The PDK used here is ASAP7 with modified .lib files: the timing, capacitance and power values were changed, while the .lef, .gds and wire RC files are unchanged. All results below are for the modified .lib, and differ from what the original PDK gives.

==> src/rtl/subband_pkg.sv <==
// Shared types and constants for the subband window feeder: edge and FSM
// enums, default band bases and the index-width helper.
package subband_pkg;

  typedef enum logic {
    EDGE_SKIP = 1'b0,
    EDGE_ZERO = 1'b1
  } edge_mode_e;

  typedef enum logic [1:0] {
    IDLE  = 2'd0,
    RUN   = 2'd1,
    DRAIN = 2'd2,
    DONE  = 2'd3
  } state_e;

  localparam logic [11:0] DEF_BASE0 = 12'd0;
  localparam logic [11:0] DEF_BASE1 = 12'd32;
  localparam logic [11:0] DEF_BASE2 = 12'd2048;

  // Index width that never collapses to zero bits for single-entry ranges.
  function automatic int bw(input int n);
    return (n <= 1) ? 1 : $clog2(n);
  endfunction

endpackage

==> src/rtl/window_out_fifo.sv <==
// Two-entry FIFO for finished windows; the count output lets the read issuer
// reserve space for in-flight RAM reads.
module window_out_fifo #(
  parameter int WIDTH = 8
) (
  input  logic             clk,
  input  logic             rst_n,
  input  logic             push_i,
  input  logic             pop_i,
  input  logic [WIDTH-1:0] data_i,
  output logic [WIDTH-1:0] data_o,
  output logic [1:0]       count_o
);

  logic [WIDTH-1:0] mem_q [2];
  logic             wr_ptr_q;
  logic             rd_ptr_q;
  logic [1:0]       count_q;

  // NOTE: registers update with <= so every flop samples pre-edge values and
  // simultaneous push/pop see a consistent count and pointers.
  always_ff @(posedge clk or negedge rst_n) begin
    if (!rst_n) begin
      wr_ptr_q <= 1'b0;
      rd_ptr_q <= 1'b0;
      count_q  <= 2'd0;
      mem_q[0] <= '0;
      mem_q[1] <= '0;
    end else begin
      if (push_i) begin
        mem_q[wr_ptr_q] <= data_i;
        wr_ptr_q        <= ~wr_ptr_q;
      end
      if (pop_i) begin
        rd_ptr_q <= ~rd_ptr_q;
      end
      count_q <= count_q + {1'b0, push_i} - {1'b0, pop_i};
    end
  end

  assign data_o  = mem_q[rd_ptr_q];
  assign count_o = count_q;

endmodule

==> src/rtl/subband_window_feeder.sv <==
// Walks NUM_BANDS subbands in round-robin raster order, reads coefficients
// from RAM and streams 3-row column windows built from per-band line buffers.
module subband_window_feeder
  import subband_pkg::*;
#(
  parameter int                          DATA_W     = 16,
  parameter int                          ADDR_W     = 12,
  parameter int                          NUM_BANDS  = 3,
  parameter logic [NUM_BANDS*ADDR_W-1:0] BAND_BASE  = {DEF_BASE2, DEF_BASE1, DEF_BASE0},
  parameter int                          BAND_W     = 32,
  parameter int                          BAND_H     = 32,
  parameter int                          ROW_STRIDE = 64,
  parameter int                          EDGE_MODE  = 0,
  localparam int                         BW         = bw(NUM_BANDS),
  localparam int                         XW         = bw(BAND_W),
  localparam int                         YW         = bw(BAND_H)
) (
  input  logic                clk,
  input  logic                rst_n,
  input  logic                start,
  output logic                busy,
  output logic                done,
  output logic                ram_rd_en,
  output logic [ADDR_W-1:0]   ram_addr,
  input  logic [DATA_W-1:0]   ram_q,
  output logic                win_valid,
  input  logic                win_ready,
  output logic [BW-1:0]       win_band,
  output logic [XW-1:0]       win_x,
  output logic [YW-1:0]       win_y,
  output logic [3*DATA_W-1:0] win_col,
  output logic                win_last
);

  localparam edge_mode_e MODE = edge_mode_e'(EDGE_MODE[0]);

  typedef struct packed {
    logic [BW-1:0]       band;
    logic [XW-1:0]       x;
    logic [YW-1:0]       y;
    logic [3*DATA_W-1:0] col;
    logic                last;
  } win_t;

  state_e        state_q, state_d;
  logic [BW-1:0] b_q, b_d;
  logic [XW-1:0] x_q, x_d;
  logic [YW-1:0] y_q, y_d;
  logic          inflight_q;
  logic [BW-1:0] rd_b_q;
  logic [XW-1:0] rd_x_q;
  logic [YW-1:0] rd_y_q;
  logic          rd_last_q;

  logic          b_end, x_end, y_end, last_pos;
  logic [1:0]    fifo_count;
  logic [2:0]    credit;
  logic          pop, push;
  win_t          push_data, head;
  logic [DATA_W-1:0] top, mid;
  logic [ADDR_W-1:0] base_sel, row_off;

  logic [DATA_W-1:0] lb0_q [NUM_BANDS][BAND_W];
  logic [DATA_W-1:0] lb1_q [NUM_BANDS][BAND_W];

  assign b_end    = (b_q == BW'(NUM_BANDS - 1));
  assign x_end    = (x_q == XW'(BAND_W - 1));
  assign y_end    = (y_q == YW'(BAND_H - 1));
  assign last_pos = b_end && x_end && y_end;

  assign win_valid = (fifo_count != 2'd0);
  assign pop       = win_valid && win_ready;
  // Reads in flight already own a FIFO slot, warm-up rows included.
  assign credit    = {1'b0, fifo_count} + {2'b0, inflight_q} - {2'b0, pop};

  always_ff @(posedge clk or negedge rst_n) begin
    if (!rst_n) state_q <= IDLE;
    else        state_q <= state_d;
  end

  always_comb begin
    state_d = state_q;
    case (state_q)
      IDLE:    if (start) state_d = RUN;
      RUN:     if (ram_rd_en && last_pos) state_d = DRAIN;
      DRAIN:   if (!inflight_q && (fifo_count == 2'd0)) state_d = DONE;
      DONE:    state_d = IDLE;
      default: state_d = IDLE;
    endcase
  end

  always_comb begin
    busy      = (state_q == RUN) || (state_q == DRAIN);
    done      = (state_q == DONE);
    ram_rd_en = (state_q == RUN) && (credit < 3'd2);
  end

  // NOTE: every variable written here gets a default first, so no path through
  // the block leaves it unassigned and no latch is inferred.
  always_comb begin
    b_d = b_q;
    x_d = x_q;
    y_d = y_q;
    if ((state_q == IDLE) && start) begin
      b_d = '0;
      x_d = '0;
      y_d = '0;
    end else if (ram_rd_en) begin
      if (!b_end) begin
        b_d = b_q + 1'b1;
      end else begin
        b_d = '0;
        if (!x_end) begin
          x_d = x_q + 1'b1;
        end else begin
          x_d = '0;
          y_d = y_end ? '0 : y_q + 1'b1;
        end
      end
    end
  end

  always_ff @(posedge clk or negedge rst_n) begin
    if (!rst_n) begin
      b_q        <= '0;
      x_q        <= '0;
      y_q        <= '0;
      inflight_q <= 1'b0;
      rd_b_q     <= '0;
      rd_x_q     <= '0;
      rd_y_q     <= '0;
      rd_last_q  <= 1'b0;
    end else begin
      b_q        <= b_d;
      x_q        <= x_d;
      y_q        <= y_d;
      inflight_q <= ram_rd_en;
      if (ram_rd_en) begin
        rd_b_q    <= b_q;
        rd_x_q    <= x_q;
        rd_y_q    <= y_q;
        rd_last_q <= last_pos;
      end
    end
  end

  assign base_sel = BAND_BASE[int'(b_q)*ADDR_W +: ADDR_W];
  assign row_off  = ADDR_W'(int'(y_q) * ROW_STRIDE);
  assign ram_addr = ram_rd_en ? (base_sel + row_off + ADDR_W'(x_q)) : '0;

  // NOTE: the line buffers carry no reset; edge rows are masked on output, so
  // stale contents never reach a window and the arrays stay plain storage.
  always_ff @(posedge clk) begin
    if (inflight_q) begin
      lb1_q[rd_b_q][rd_x_q] <= lb0_q[rd_b_q][rd_x_q];
      lb0_q[rd_b_q][rd_x_q] <= ram_q;
    end
  end

  always_comb begin
    top = lb1_q[rd_b_q][rd_x_q];
    mid = lb0_q[rd_b_q][rd_x_q];
    if (MODE == EDGE_ZERO) begin
      if (rd_y_q == '0) begin
        top = '0;
        mid = '0;
      end else if (rd_y_q == YW'(1)) begin
        top = '0;
      end
    end
  end

  assign push = inflight_q && ((MODE == EDGE_ZERO) || (rd_y_q >= YW'(2)));

  always_comb begin
    push_data.band = rd_b_q;
    push_data.x    = rd_x_q;
    push_data.y    = rd_y_q;
    push_data.col  = {top, mid, ram_q};
    push_data.last = rd_last_q;
  end

  window_out_fifo #(
    .WIDTH($bits(win_t))
  ) u_fifo (
    .clk     (clk),
    .rst_n   (rst_n),
    .push_i  (push),
    .pop_i   (pop),
    .data_i  (push_data),
    .data_o  (head),
    .count_o (fifo_count)
  );

  assign win_band = head.band;
  assign win_x    = head.x;
  assign win_y    = head.y;
  assign win_col  = head.col;
  assign win_last = head.last;

endmodule

==> config.mk <==
export PLATFORM = asap7
export DESIGN_NAME = subband_window_feeder
export DESIGN_NICKNAME = d
export VERILOG_FILES = /design/src/rtl/subband_pkg.sv /design/src/rtl/window_out_fifo.sv /design/src/rtl/subband_window_feeder.sv
export SDC_FILE = /design/constraint.sdc
export NUM_CORES = 2
export LEC_CHECK = 0
export ABC_AREA = 1
export ABC_CLOCK_PERIOD_IN_PS = 520
export BUFFER_PORTS_ARGS = -buffer_cell BUFx3_ASAP7_75t_R
export CORE_UTILIZATION = 35
export CORNER = TC
export DETAILED_ROUTE_END_ITERATION = 16
export GPL_TIMING_DRIVEN = 0
export MAX_ROUTING_LAYER = M5
export PLACE_DENSITY_LB_ADDON = 0.15
export SLEW_MARGIN = 25
export SYNTH_ARGS = -nofsm -noshare
export SYNTH_HDL_FRONTEND = slang
export SYNTH_SLANG_ARGS = --single-unit
export TC_NLDM_LIB_FILES = /design/modified/asap7sc7p5t_AO_RVT_TT_nldm_211120.lib /design/modified/asap7sc7p5t_INVBUF_RVT_TT_nldm_220122.lib /design/modified/asap7sc7p5t_OA_RVT_TT_nldm_211120.lib /design/modified/asap7sc7p5t_SIMPLE_RVT_TT_nldm_211120.lib /design/modified/asap7sc7p5t_SEQ_RVT_TT_nldm_220123.lib
==> constraint.sdc <==
# times in ps, capacitances in fF
create_clock -name clk -period 520 [get_ports clk]
set_clock_uncertainty 10 [all_clocks]
set_input_delay 78 -clock clk [delete_from_list [all_inputs] [get_ports clk]]
set_output_delay 78 -clock clk [all_outputs]
set_load 3 [all_outputs]
==> asap7_excerpts/config.mk <==
# Excerpt of asap7/config.mk
# A value set with ?= is a default, which the design's own settings replace.
export DONT_USE_CELLS          = *x1p*_ASAP7* *xp*_ASAP7*
export DONT_USE_CELLS          += SDF* ICG*
export IO_PLACER_H             ?= M4
export IO_PLACER_V             ?= M5
export PLACE_DENSITY ?= 0.60
export MIN_ROUTING_LAYER       ?= M2
export MIN_CLK_ROUTING_LAYER   ?= M4
export MAX_ROUTING_LAYER       ?= M7
==> asap7_excerpts/tech.lef <==
# Excerpt of asap7/lef/asap7_tech_1x_201209.lef
LAYER M1
  TYPE ROUTING ;
  DIRECTION VERTICAL ;
  PITCH 0.036 ;
  WIDTH 0.018 ;
END M1
LAYER M2
  TYPE ROUTING ;
  DIRECTION HORIZONTAL ;
  WIDTH 0.018 ;
  PITCH 0.045 0.036 ;
END M2
LAYER M3
  TYPE ROUTING ;
  DIRECTION VERTICAL ;
  PITCH 0.036 ;
  WIDTH 0.018 ;
END M3
LAYER M4
  TYPE ROUTING ;
  DIRECTION HORIZONTAL ;
  PITCH 0.048 ;
  WIDTH 0.024 ;
END M4
LAYER M5
  TYPE ROUTING ;
  DIRECTION VERTICAL ;
  PITCH 0.048 ;
  WIDTH 0.024 ;
END M5
LAYER M6
  TYPE ROUTING ;
  DIRECTION HORIZONTAL ;
  PITCH 0.064 ;
  WIDTH 0.032 ;
END M6
LAYER M7
  TYPE ROUTING ;
  DIRECTION VERTICAL ;
  PITCH 0.064 ;
  WIDTH 0.032 ;
  TYPE ROUTING ;
  DIRECTION VERTICAL ;
END M7
# Excerpt of asap7/lef/asap7sc7p5t_28_R_1x_220121a.lef
SITE asap7sc7p5t
  CLASS CORE ;
  SIZE 0.054 BY 0.270 ;
END asap7sc7p5t
==> asap7_excerpts/setRC.tcl <==
# Excerpt of asap7/setRC.tcl
# Resistance in kohm and capacitance in fF, per um of wire. Final timing uses extracted values instead.
set_layer_rc -layer M2 -resistance 4.62311E-02 -capacitance 1.84542E-01
set_layer_rc -layer M3 -resistance 3.63251E-02 -capacitance 1.53955E-01
set_layer_rc -layer M4 -resistance 2.03083E-02 -capacitance 1.89434E-01
set_layer_rc -layer M5 -resistance 1.93005E-02 -capacitance 1.71593E-01
set_layer_rc -layer M6 -resistance 1.18619E-02 -capacitance 1.76146E-01
set_layer_rc -layer M7 -resistance 1.25311E-02 -capacitance 1.47030E-01
set_wire_rc -signal -resistance 3.23151E-02 -capacitance 1.73323E-01
set_wire_rc -clock -resistance 5.13971E-02 -capacitance 1.44549E-01
==> asap7_excerpts/modified/cells.lib <==
/* modified .lib (not the original values) */
/* An excerpt, not the whole library; the values are the modified ones that the flow read. It holds,
   for a selection of cell families, the type with the most total area after synthesis. It also
   covers part of the worst setup path after synthesis. Delay tables are given for some arcs of that
   path, cut to the rows and columns near its slews and loads. Further tables are examples, with
   their first few index points only. All files have the units and conditions of the first.
   Everything else is left out. */
/* /design/modified/asap7sc7p5t_AO_RVT_TT_nldm_211120.lib (modified) */
library (asap7sc7p5t_AO_RVT_TT_nldm_211120) {
  delay_model : table_lookup;
  capacitive_load_unit (1,ff);
  leakage_power_unit : "1pW";
  time_unit : "1ps";
  voltage_unit : "1V";
  nom_voltage : 0.7;
  lu_table_template (delay_template_7x7_x1) {
    variable_1 : input_net_transition;
    variable_2 : total_output_net_capacitance;
  }
  power_lut_template (power_template_7x7_x1) {
    variable_1 : input_transition_time;
    variable_2 : total_output_net_capacitance;
  }
  cell (AOI21x1_ASAP7_75t_R) {
    area : 0.11664;
    leakage_power () {
      value : 139.655;
    }
    pin (Y) {
      direction : output;
      function : "(!A1 * !B) + (!A2 * !B)";
      timing () {
        related_pin : "A2";
        timing_sense : negative_unate;
        timing_type : combinational;
        cell_rise (delay_template_7x7_x1) {
          index_1 ("20, 40");
          index_2 ("0.36, 0.72");
          values ( \
            "14.8382, 16.7984", \
            "18.6524, 21.0349" \
          );
        }
      }
      internal_power () {
        related_pin : "B";
        when : "(!A1 * !A2)";
        rise_power (power_template_7x7_x1) {
          index_1 ("5, 10");
          index_2 ("0.36, 0.72, 1.44");
          values ( \
            "0.441363, 0.448231, 0.456611", \
            "0.431367, 0.439909, 0.447636" \
          );
        }
      }
    }
    pin (A1) {
      direction : input;
      capacitance : 0.801014;
    }
    pin (A2) {
      direction : input;
      capacitance : 0.693568;
    }
    pin (B) {
      direction : input;
      capacitance : 0.816746;
    }
  }
}
/* /design/modified/asap7sc7p5t_INVBUF_RVT_TT_nldm_220122.lib (modified) */
library (asap7sc7p5t_INVBUF_RVT_TT_nldm_211120) {
  lu_table_template (delay_template_7x7_x1) {
    variable_1 : input_net_transition;
    variable_2 : total_output_net_capacitance;
  }
  cell (BUFx2_ASAP7_75t_R) {
    area : 0.0729;
    leakage_power () {
      value : 331.515;
    }
    pin (Y) {
      direction : output;
      function : "A";
      timing () {
        related_pin : "A";
        timing_sense : positive_unate;
        timing_type : combinational;
        cell_fall (delay_template_7x7_x1) {
          index_1 ("20, 40, 80");
          index_2 ("1.44, 2.88, 5.76, 11.52");
          values ( \
            "26.9328, 30.3056, 36.1775, 47.2297", \
            "34.2066, 37.7664, 43.7374, 54.7184", \
            "44.2402, 48.0755, 54.3539, 65.4534" \
          );
        }
      }
    }
    pin (A) {
      direction : input;
      capacitance : 0.544965;
    }
  }
  cell (INVx1_ASAP7_75t_R) {
    area : 0.04374;
    leakage_power () {
      value : 57.2979;
    }
    pin (Y) {
      direction : output;
      function : "!A";
      timing () {
        related_pin : "A";
        timing_sense : negative_unate;
        timing_type : combinational;
        cell_rise (delay_template_7x7_x1) {
          index_1 ("40, 80, 160");
          index_2 ("0.72, 1.44, 2.88");
          values ( \
            "18.671, 24.6313, 33.601", \
            "25.0897, 33.4667, 46.1014", \
            "33.9926, 45.5826, 63.1426" \
          );
        }
      }
    }
    pin (A) {
      direction : input;
      capacitance : 0.626127;
    }
  }
}
/* /design/modified/asap7sc7p5t_OA_RVT_TT_nldm_211120.lib (modified) */
library (asap7sc7p5t_OA_RVT_TT_nldm_211120) {
  lu_table_template (delay_template_7x7_x1) {
    variable_1 : input_net_transition;
    variable_2 : total_output_net_capacitance;
  }
  cell (OAI21x1_ASAP7_75t_R) {
    area : 0.11664;
    leakage_power () {
      value : 339.006;
    }
    pin (Y) {
      direction : output;
      function : "(!A1 * !A2) + (!B)";
      timing () {
        related_pin : "A1";
        timing_sense : negative_unate;
        timing_type : combinational;
        cell_rise (delay_template_7x7_x1) {
          index_1 ("5, 10");
          index_2 ("0.72, 1.44");
          values ( \
            "14.3609, 18.3221", \
            "16.4696, 20.4705" \
          );
        }
      }
    }
    pin (A1) {
      direction : input;
      capacitance : 0.923292;
    }
    pin (A2) {
      direction : input;
      capacitance : 0.790573;
    }
    pin (B) {
      direction : input;
      capacitance : 1.03807;
    }
  }
}
/* /design/modified/asap7sc7p5t_SIMPLE_RVT_TT_nldm_211120.lib (modified) */
library (asap7sc7p5t_SIMPLE_RVT_TT_nldm_211120) {
  lu_table_template (delay_template_7x7_x1) {
    variable_1 : input_net_transition;
    variable_2 : total_output_net_capacitance;
  }
  power_lut_template (power_template_7x7_x1) {
    variable_1 : input_transition_time;
    variable_2 : total_output_net_capacitance;
  }
  cell (AND3x1_ASAP7_75t_R) {
    area : 0.08748;
    leakage_power () {
      value : 127.965;
    }
    pin (Y) {
      direction : output;
      function : "(A * B * C)";
      timing () {
        related_pin : "A";
        timing_sense : positive_unate;
        timing_type : combinational;
        cell_rise (delay_template_7x7_x1) {
          index_1 ("5, 10, 20");
          index_2 ("0.72, 1.44, 2.88");
          values ( \
            "23.8745, 27.9973, 35.0481", \
            "25.2869, 29.4613, 36.4311", \
            "28.411, 32.4653, 39.5038" \
          );
        }
      }
    }
    pin (A) {
      direction : input;
      capacitance : 0.589755;
    }
    pin (B) {
      direction : input;
      capacitance : 0.553015;
    }
    pin (C) {
      direction : input;
      capacitance : 0.55229;
    }
  }
  cell (NAND2x1_ASAP7_75t_R) {
    area : 0.08748;
    leakage_power () {
      value : 197.069;
    }
    pin (Y) {
      direction : output;
      function : "(!A) + (!B)";
      timing () {
        related_pin : "B";
        timing_sense : negative_unate;
        timing_type : combinational;
        cell_fall (delay_template_7x7_x1) {
          index_1 ("40, 80, 160");
          index_2 ("1.44, 2.88");
          values ( \
            "22.9829, 31.5073", \
            "29.0875, 40.8277", \
            "36.204, 52.3127" \
          );
        }
      }
    }
    pin (A) {
      direction : input;
      capacitance : 0.940674;
    }
    pin (B) {
      direction : input;
      capacitance : 0.940814;
    }
  }
  cell (NOR2x1_ASAP7_75t_R) {
    area : 0.08748;
    leakage_power () {
      value : 122.274;
    }
    pin (Y) {
      direction : output;
      function : "(!A * !B)";
      timing () {
        related_pin : "B";
        timing_sense : negative_unate;
        timing_type : combinational;
        cell_fall (delay_template_7x7_x1) {
          index_1 ("20, 40, 80");
          index_2 ("0.72, 1.44, 2.88");
          values ( \
            "14.8363, 18.8393, 25.2311", \
            "19.4034, 24.8595, 33.2795", \
            "25.6393, 32.9698, 44.5826" \
          );
        }
      }
      internal_power () {
        related_pin : "B";
        rise_power (power_template_7x7_x1) {
          index_1 ("5, 10, 20");
          index_2 ("0.72, 1.44, 2.88");
          values ( \
            "0.271416, 0.276736, 0.280558", \
            "0.262811, 0.270996, 0.273267", \
            "0.256903, 0.261264, 0.26611" \
          );
        }
      }
    }
    pin (A) {
      direction : input;
      capacitance : 0.961306;
    }
    pin (B) {
      direction : input;
      capacitance : 0.976493;
    }
  }
  cell (OR3x1_ASAP7_75t_R) {
    area : 0.08748;
    leakage_power () {
      value : 162.998;
    }
    pin (Y) {
      direction : output;
      function : "(A) + (B) + (C)";
      timing () {
        related_pin : "A";
        timing_sense : positive_unate;
        timing_type : combinational;
        cell_rise (delay_template_7x7_x1) {
          index_1 ("5, 10");
          index_2 ("0.72, 1.44, 2.88");
          values ( \
            "19.1588, 23.5656, 31.9402", \
            "21.5718, 25.9703, 34.3581" \
          );
        }
      }
    }
    pin (A) {
      direction : input;
      capacitance : 0.567849;
    }
    pin (B) {
      direction : input;
      capacitance : 0.53094;
    }
    pin (C) {
      direction : input;
      capacitance : 0.531214;
    }
  }
  cell (TIEHIx1_ASAP7_75t_R) {
    area : 0.04374;
    leakage_power () {
      value : 1.53446;
    }
    pin (H) {
      direction : output;
      function : "1";
    }
  }
  cell (XOR2x2_ASAP7_75t_R) {
    area : 0.16038;
    leakage_power () {
      value : 492.948;
    }
    pin (Y) {
      direction : output;
      function : "(A * !B) + (!A * B)";
      timing () {
        related_pin : "A";
        timing_sense : positive_unate;
        timing_type : combinational;
        when : "!B";
        cell_rise (delay_template_7x7_x1) {
          index_1 ("5, 10");
          index_2 ("1.44, 2.88, 5.76");
          values ( \
            "27.1009, 31.697, 39.5741", \
            "28.5201, 33.1131, 40.9901" \
          );
        }
      }
    }
    pin (A) {
      direction : input;
      capacitance : 0.764295;
    }
    pin (B) {
      direction : input;
      capacitance : 0.806786;
    }
  }
}
/* /design/modified/asap7sc7p5t_SEQ_RVT_TT_nldm_220123.lib (modified) */
library (asap7sc7p5t_SEQ_RVT_TT_nldm_220123) {
  lu_table_template (delay_template_7x7) {
    variable_1 : input_net_transition;
    variable_2 : total_output_net_capacitance;
  }
  power_lut_template (passive_power_template_7x1) {
    variable_1 : input_transition_time;
  }
  cell (DFFASRHQNx1_ASAP7_75t_R) {
    area : 0.37908;
    pin (QN) {
      direction : output;
      function : "IQN";
      timing () {
        related_pin : "CLK";
        timing_sense : non_unate;
        timing_type : rising_edge;
        cell_fall (delay_template_7x7) {
          index_1 ("5, 10");
          index_2 ("2.88, 5.76");
          values ( \
            "119.645, 143.549", \
            "122.723, 146.627" \
          );
        }
      }
    }
    pin (CLK) {
      direction : input;
      capacitance : 0.495302;
    }
    pin (D) {
      direction : input;
      capacitance : 0.600997;
    }
    pin (RESETN) {
      direction : input;
      capacitance : 0.791575;
    }
    pin (SETN) {
      direction : input;
      capacitance : 1.15501;
    }
    ff (IQN,IQNN) {
      clear : "!SETN";
      clocked_on : "CLK";
      next_state : "!D";
      preset : "!RESETN";
    }
  }
  cell (DFFHQNx1_ASAP7_75t_R) {
    area : 0.2916;
    leakage_power () {
      value : 280.279;
    }
    pin (QN) {
      direction : output;
      function : "IQN";
    }
    pin (CLK) {
      direction : input;
      capacitance : 0.507968;
      internal_power () {
        when : "(!D * !QN)";
        fall_power (passive_power_template_7x1) {
          index_1 ("5, 10");
          values ( \
            "0.74025, 0.735822" \
          );
        }
      }
    }
    pin (D) {
      direction : input;
      capacitance : 0.59794;
    }
    ff (IQN,IQNN) {
      clocked_on : "CLK";
      next_state : "!D";
    }
  }
}
The following results are with the modified .lib, not the original.
**Use of the excerpt's cells after synthesis**

Cells by type:

| cell | number | area of all instances (µm²) |
|---|---|---|
| DFFHQNx1 | 3072 | 895.795 |
| AOI21x1 | 3906 | 455.596 |
| NOR2x1 | 4891 | 427.865 |
| BUFx2 | 3061 | 223.147 |
| INVx1 | 2668 | 116.698 |
| NAND2x1 | 1074 | 93.954 |
| DFFASRHQNx1 | 154 | 58.378 |
| AND3x1 | 151 | 13.209 |
| OAI21x1 | 11 | 1.283 |
| XOR2x2 | 6 | 0.962 |
| OR3x1 | 7 | 0.612 |
| TIEHIx1 | 1 | 0.044 |
| types not in the excerpt (13) | 1929 | 173.998 |
| total | 20931 | 2461.541 |

**Cell delays on the worst setup path before layout**

Ideal clock, no wire load.

- Path type: flip-flop to flip-flop
- Launch clock arrival: 0.0 ps

Arcs:

| cell | arc | edges | slew at the input (ps) | load capacitance (fF) | cell delay (ps) | output arrival (ps) |
|---|---|---|---|---|---|---|
| DFFASRHQNx1 | CLK to QN | rise to fall | 0.0 | 3.99 | 125.7 | 125.7 |
| INVx1 | A to Y | fall to rise | 80.4 | 2.85 | 45.9 | 171.6 |
| NAND2x1 | B to Y | rise to fall | 53.3 | 2.18 | 29.9 | 201.6 |
| BUFx2 | A to Y | fall to fall | 36.7 | 5.45 | 41.8 | 243.4 |
| BUFx2 | A to Y | fall to fall | 26.2 | 7.61 | 42.1 | 285.5 |
| BUFx2 | A to Y | fall to fall | 33.8 | 7.61 | 44.9 | 330.4 |
| BUFx2 | A to Y | fall to fall | 34.0 | 8.15 | 46.0 | 376.4 |
| AOI21x1 | B to Y | fall to rise | 35.9 | 0.98 | 23.4 | 399.9 |
| NOR2x1 | B to Y | rise to fall | 26.7 | 0.80 | 16.9 | 416.7 |
| AOI21x1 | A1 to Y | fall to rise | 19.0 | 0.98 | 16.8 | 433.6 |
| NOR2x1 | B to Y | rise to fall | 26.8 | 0.91 | 17.5 | 451.1 |
| NAND2x1 | A to Y | fall to rise | 19.9 | 0.98 | 22.8 | 473.9 |
| NOR2x1 | B to Y | rise to fall | 24.0 | 1.39 | 19.7 | 493.7 |
| AOI21x1 | A2 to Y | fall to rise | 22.7 | 0.60 | 16.7 | 510.3 |

- Arrival: 510.3 ps
- Data required time: 460.1 ps
- Path slack: -50.2 ps

The following results are with the modified .lib, not the original.
==> flow_summary_export.csv <==
group,metric,value,unit
status,status,"complete, but fails checks",
status,violations,"setup timing",
cts,h-tree-depth,4,
hold_path,min_to,"lb0_q[1][138]",
logic_synthesis,avgSynthCellArea,0.1176,um2
detailed_routing,routed_wire_length_per_instance,5.202,um
floorplanning,start_util,35.09,%
logic_synthesis,ys_ff_latch,3226,
setup_path,worstPathMaxFanout,10,
power_and_ir_drop,power_leakage,4005,nW
detailed_routing,final_antenna_net_count,0,
power_and_ir_drop,switching_share,39.18,%
run,max_cap_violations,0,
cts,root_buffer,"BUFx16f",
power_and_ir_drop,intPower,23.64,mW
global_route,grt_max_degree,62,
detailed_routing,vias_per_cell,8.887,
timing,setup_viol,3211,
hold_path,hp-start,"ram_q[10]",
setup_path,critPathCaptureType,"flip-flop",
timing,rsz0062_at_grt,"true",
setup_path,critical_path_class,"flip-flop to flip-flop",
timing,finalCriticalPeriod,782.5,ps
logic_synthesis,synth_flop_cell,"DFFHQNx1",
power_and_ir_drop,ir_drop,11.57,mV
placed_design,port_buffers,80,
power_and_ir_drop,p_clk_share,19.5,%
timing,tightest_slew,207.8,ps
cts,cts-buffers-inserted,190,
final_layout,fillers,35670,
global_route,grt_pass1_vias,148100,
floorplanning,die_h,85.86,um
detailed_routing,vias,202900,
placed_design,dp_hpwl,84960,um
placed_design,place_inst,22250,
detailed_routing,m3_length,56070,um
timing,timing.final.ws_setup,-262.5,ps
final_layout,nNetsFinal,21610,
final_layout,drive_gt1_share,18.50,%
logic_synthesis,ys_async_sr_fraction,4.774,%
timing,hold_violations,0,
power_and_ir_drop,power_frac_seq,34.9,%
hold_path,worstHoldPathCells,5,
detailed_routing,wl_m2,45100,um
final_layout,syn_to_final_growth,8.264,%
floorplanning,die_w,85.86,um
floorplanning,row_count,310,
power_and_ir_drop,comb_power_share,45.6,%
final_layout,layout_commonest_cell,"NOR2x1",
setup_path,r2r_cells,14,
detailed_routing,dr.max_layer_used,"M5",
placed_design,place_congestion,0.7632,
final_layout,stdcell_count,22830,
floorplanning,ios,97,
power_and_ir_drop,powerDensity,14590,nW/um2
cts,clkSinkCount,3226,
detailed_routing,drt_iter0_markers,3293,
power_and_ir_drop,fin_total_pwr,38.87,mW
logic_synthesis,synth_area,2462,um2
logic_synthesis,synth_top_cell_by_area,"DFFHQNx1",
cts,cts.clk_slew.worst_paths,20,ps
logic_synthesis,synth_cell_types,25,
global_route,gr-total-overflow,0,
detailed_routing,wl_m4,14270,um
setup_path,r2r_start,"rd_x_q[0]",
logic_synthesis,synth_warnings,1,
setup_path,worst_setup_path_start_kind,"flip-flop",
cts,clock_path_buffers,4,
cts,clkLatencyLatePin,172,ps
detailed_routing,firstDrtPassIters,7,
timing,period_share,150.5,%
detailed_routing,drc,0,
timing,fmax,1278,MHz
final_layout,antenna_cells,0,
logic_synthesis,synth_top_area_share,36.39,%
global_route,grt_pass1_wl,145800,um
power_and_ir_drop,p_sw,15.23,mW
logic_synthesis,ys_top_cells_by_area,"DFFHQNx1 36%, AOI21x1 19%, NOR2x1 17%",
setup_path,reg2reg_slack,-262,ps
logic_synthesis,synth_seq_area_share,38.76,%
floorplanning,coreArea,7015,um2
global_route,grt.total_usage,23.95,%
timing,slew_viol_final,0,
hold_path,hold_class,"input port to flip-flop",
setup_path,arrival,905,ps
timing,slew_headroom,35.06,%
final_layout,final_cell_mix,"4858 x NOR2x1, 3906 x AOI21x1, 3072 x DFFHQNx1",
setup_path,cp.required,643,ps
detailed_routing,routed_wirelength,118800,um
floorplanning,die-area,7372,um2
cts,tritoncts,"done",
setup_path,r2r_end,"lb1_q[2][326]",
logic_synthesis,synth_cells,20930,
-- worst max-delay path, cell delays in order (launching register included) --
cell and delay, ps:
DFFASRHQNx1 100, BUFx3 35, NAND2x1 38, BUFx3 50, BUFx3 48, AOI21x1 54, NOR2x1 29, AOI21x1 59
NOR2x1 34, NAND2x1 38, NOR2x2 41, BUFx12f 40, BUFx3 32, BUFx6f 28, AOI21x1 24
-- Yosys cell counts (2+ instances only) --
cell and number:
OA21x2 2, BUFx3 116, AND2x2 42, DFFHQNx1 3072
OAI21x1 11, NAND3x1 34, BUFx6f 15, BUFx4f 24
XOR2x2 6, OR3x1 7, BUFx2 3061, NOR2x1 4891
AND3x1 151, INVx1 2668, NOR2x2 17, NAND2x1 1074
AO21x1 1674, AOI21x1 3906, DFFASRHQNx1 154
-- worst max path at each step --
stage / from / end / slack (ps) / cells after the start
after global routing: rd_b_q[1] / lb1_q[0][113] / -250 / 19
after global placement: rd_b_q[0] / lb1_q[0][267] / -382 / 13
after CTS: rd_b_q[1] / u_fifo.mem_q[98] / -220 / 15
final: rd_x_q[0] / lb1_q[2][326] / -262 / 14
after detailed placement: rd_b_q[0] / lb1_q[0][283] / -376 / 13
after floorplan: rd_x_q[0] / lb1_q[0][118] / -9 / 13
-- registers in the layout (all words and copies together) (netlist names) --
register         cells
rd_last_q            1
b_q                  2
inflight_q           1
u_fifo.wr_ptr_q      1
rd_x_q               5
u_fifo.rd_ptr_q      1
rd_b_q               2
rd_y_q               5
u_fifo.mem_q       122
state_q              2
u_fifo.count_o       2
y_q                  5
lb1_q             1536
lb0_q             1536
x_q                  5
-- routing by layer --
layer	track usage, %	up-vias
M1	-	64010
M2	43.71	120400
M3	37.38	17020
M4	5.604	1469
M5	2.899	0
M6	-	0
M7	-	-
-- power by group through the flow --
stage | sequential (mW) | combinational [mW] | clock [mW]
after floorplan | 13.9 | 10.3 | 0
after global placement | 14.0 | 15.8 | 0
after detailed placement | 14.0 | 15.8 | 0
after CTS | 13.6 | 16.6 | 7.50
after global routing | 13.6 | 17.7 | 7.72
final | 13.6 | 17.7 | 7.57
-- metrics by stage --
| step | TNS (ps) | hold WS [ps] | util [%] | setup slack, ps | cell area, um2 |
|---|---|---|---|---|---|
| floorplan | -2590 | 30.33 | - | -8.941 | 2478 |
| global placement | -763123 | 88.00 | 35.88 | -381.9 | 2517 |
| detailed placement | -760124 | 63.11 | 35.89 | -376.4 | 2518 |
| CTS | -485871 | 1.138 | 37.69 | -220.1 | 2644 |
| global route | -557562 | 25.41 | 37.99 | -249.8 | 2665 |
| finish | -559510 | 39.58 | 37.99 | -262.5 | 2665 |
-- kinds of logic after synthesis --
logic type,after synthesis,share of synthesized area [%]
DFF,3226,38.76
other,1,0.001777
buffers and inverters,5885,14.42
AOI/OAI and AO/OA,5595,24.53
xor gates and xnor gates,7,0.04561
and+or+nand+nor,6217,22.24
-- layout make-up --
cell class / count / area (um2) / area share (%)
well taps: 1088 / 31.73 / 1.190
inverters: 2669 / 117.0 / 4.389
tie cells: 154 / 6.736 / 0.2528
clock inverters: 70 / 6.036 / 0.2265
repair buffers: 311 / 32.69 / 1.227
plain buffers: 3215 / 265.2 / 9.953
clock buffers: 280 / 95.08 / 3.568
multi-input cells: 11820 / 1156 / 43.39
flip-flops and latches: 3226 / 954.2 / 35.80
-- what timing repair did --
item | in CTS | in global routing
endpoints found under the hold margin | 1425 | 0
hold buffers | 69 | 0
setup endpoints to repair | 3253 | 3211
cloned | 4 | 13
pin swaps | 77 | 93
setup buffers | 55 | 88
Note: power is estimated with default switching activity, not from simulation.
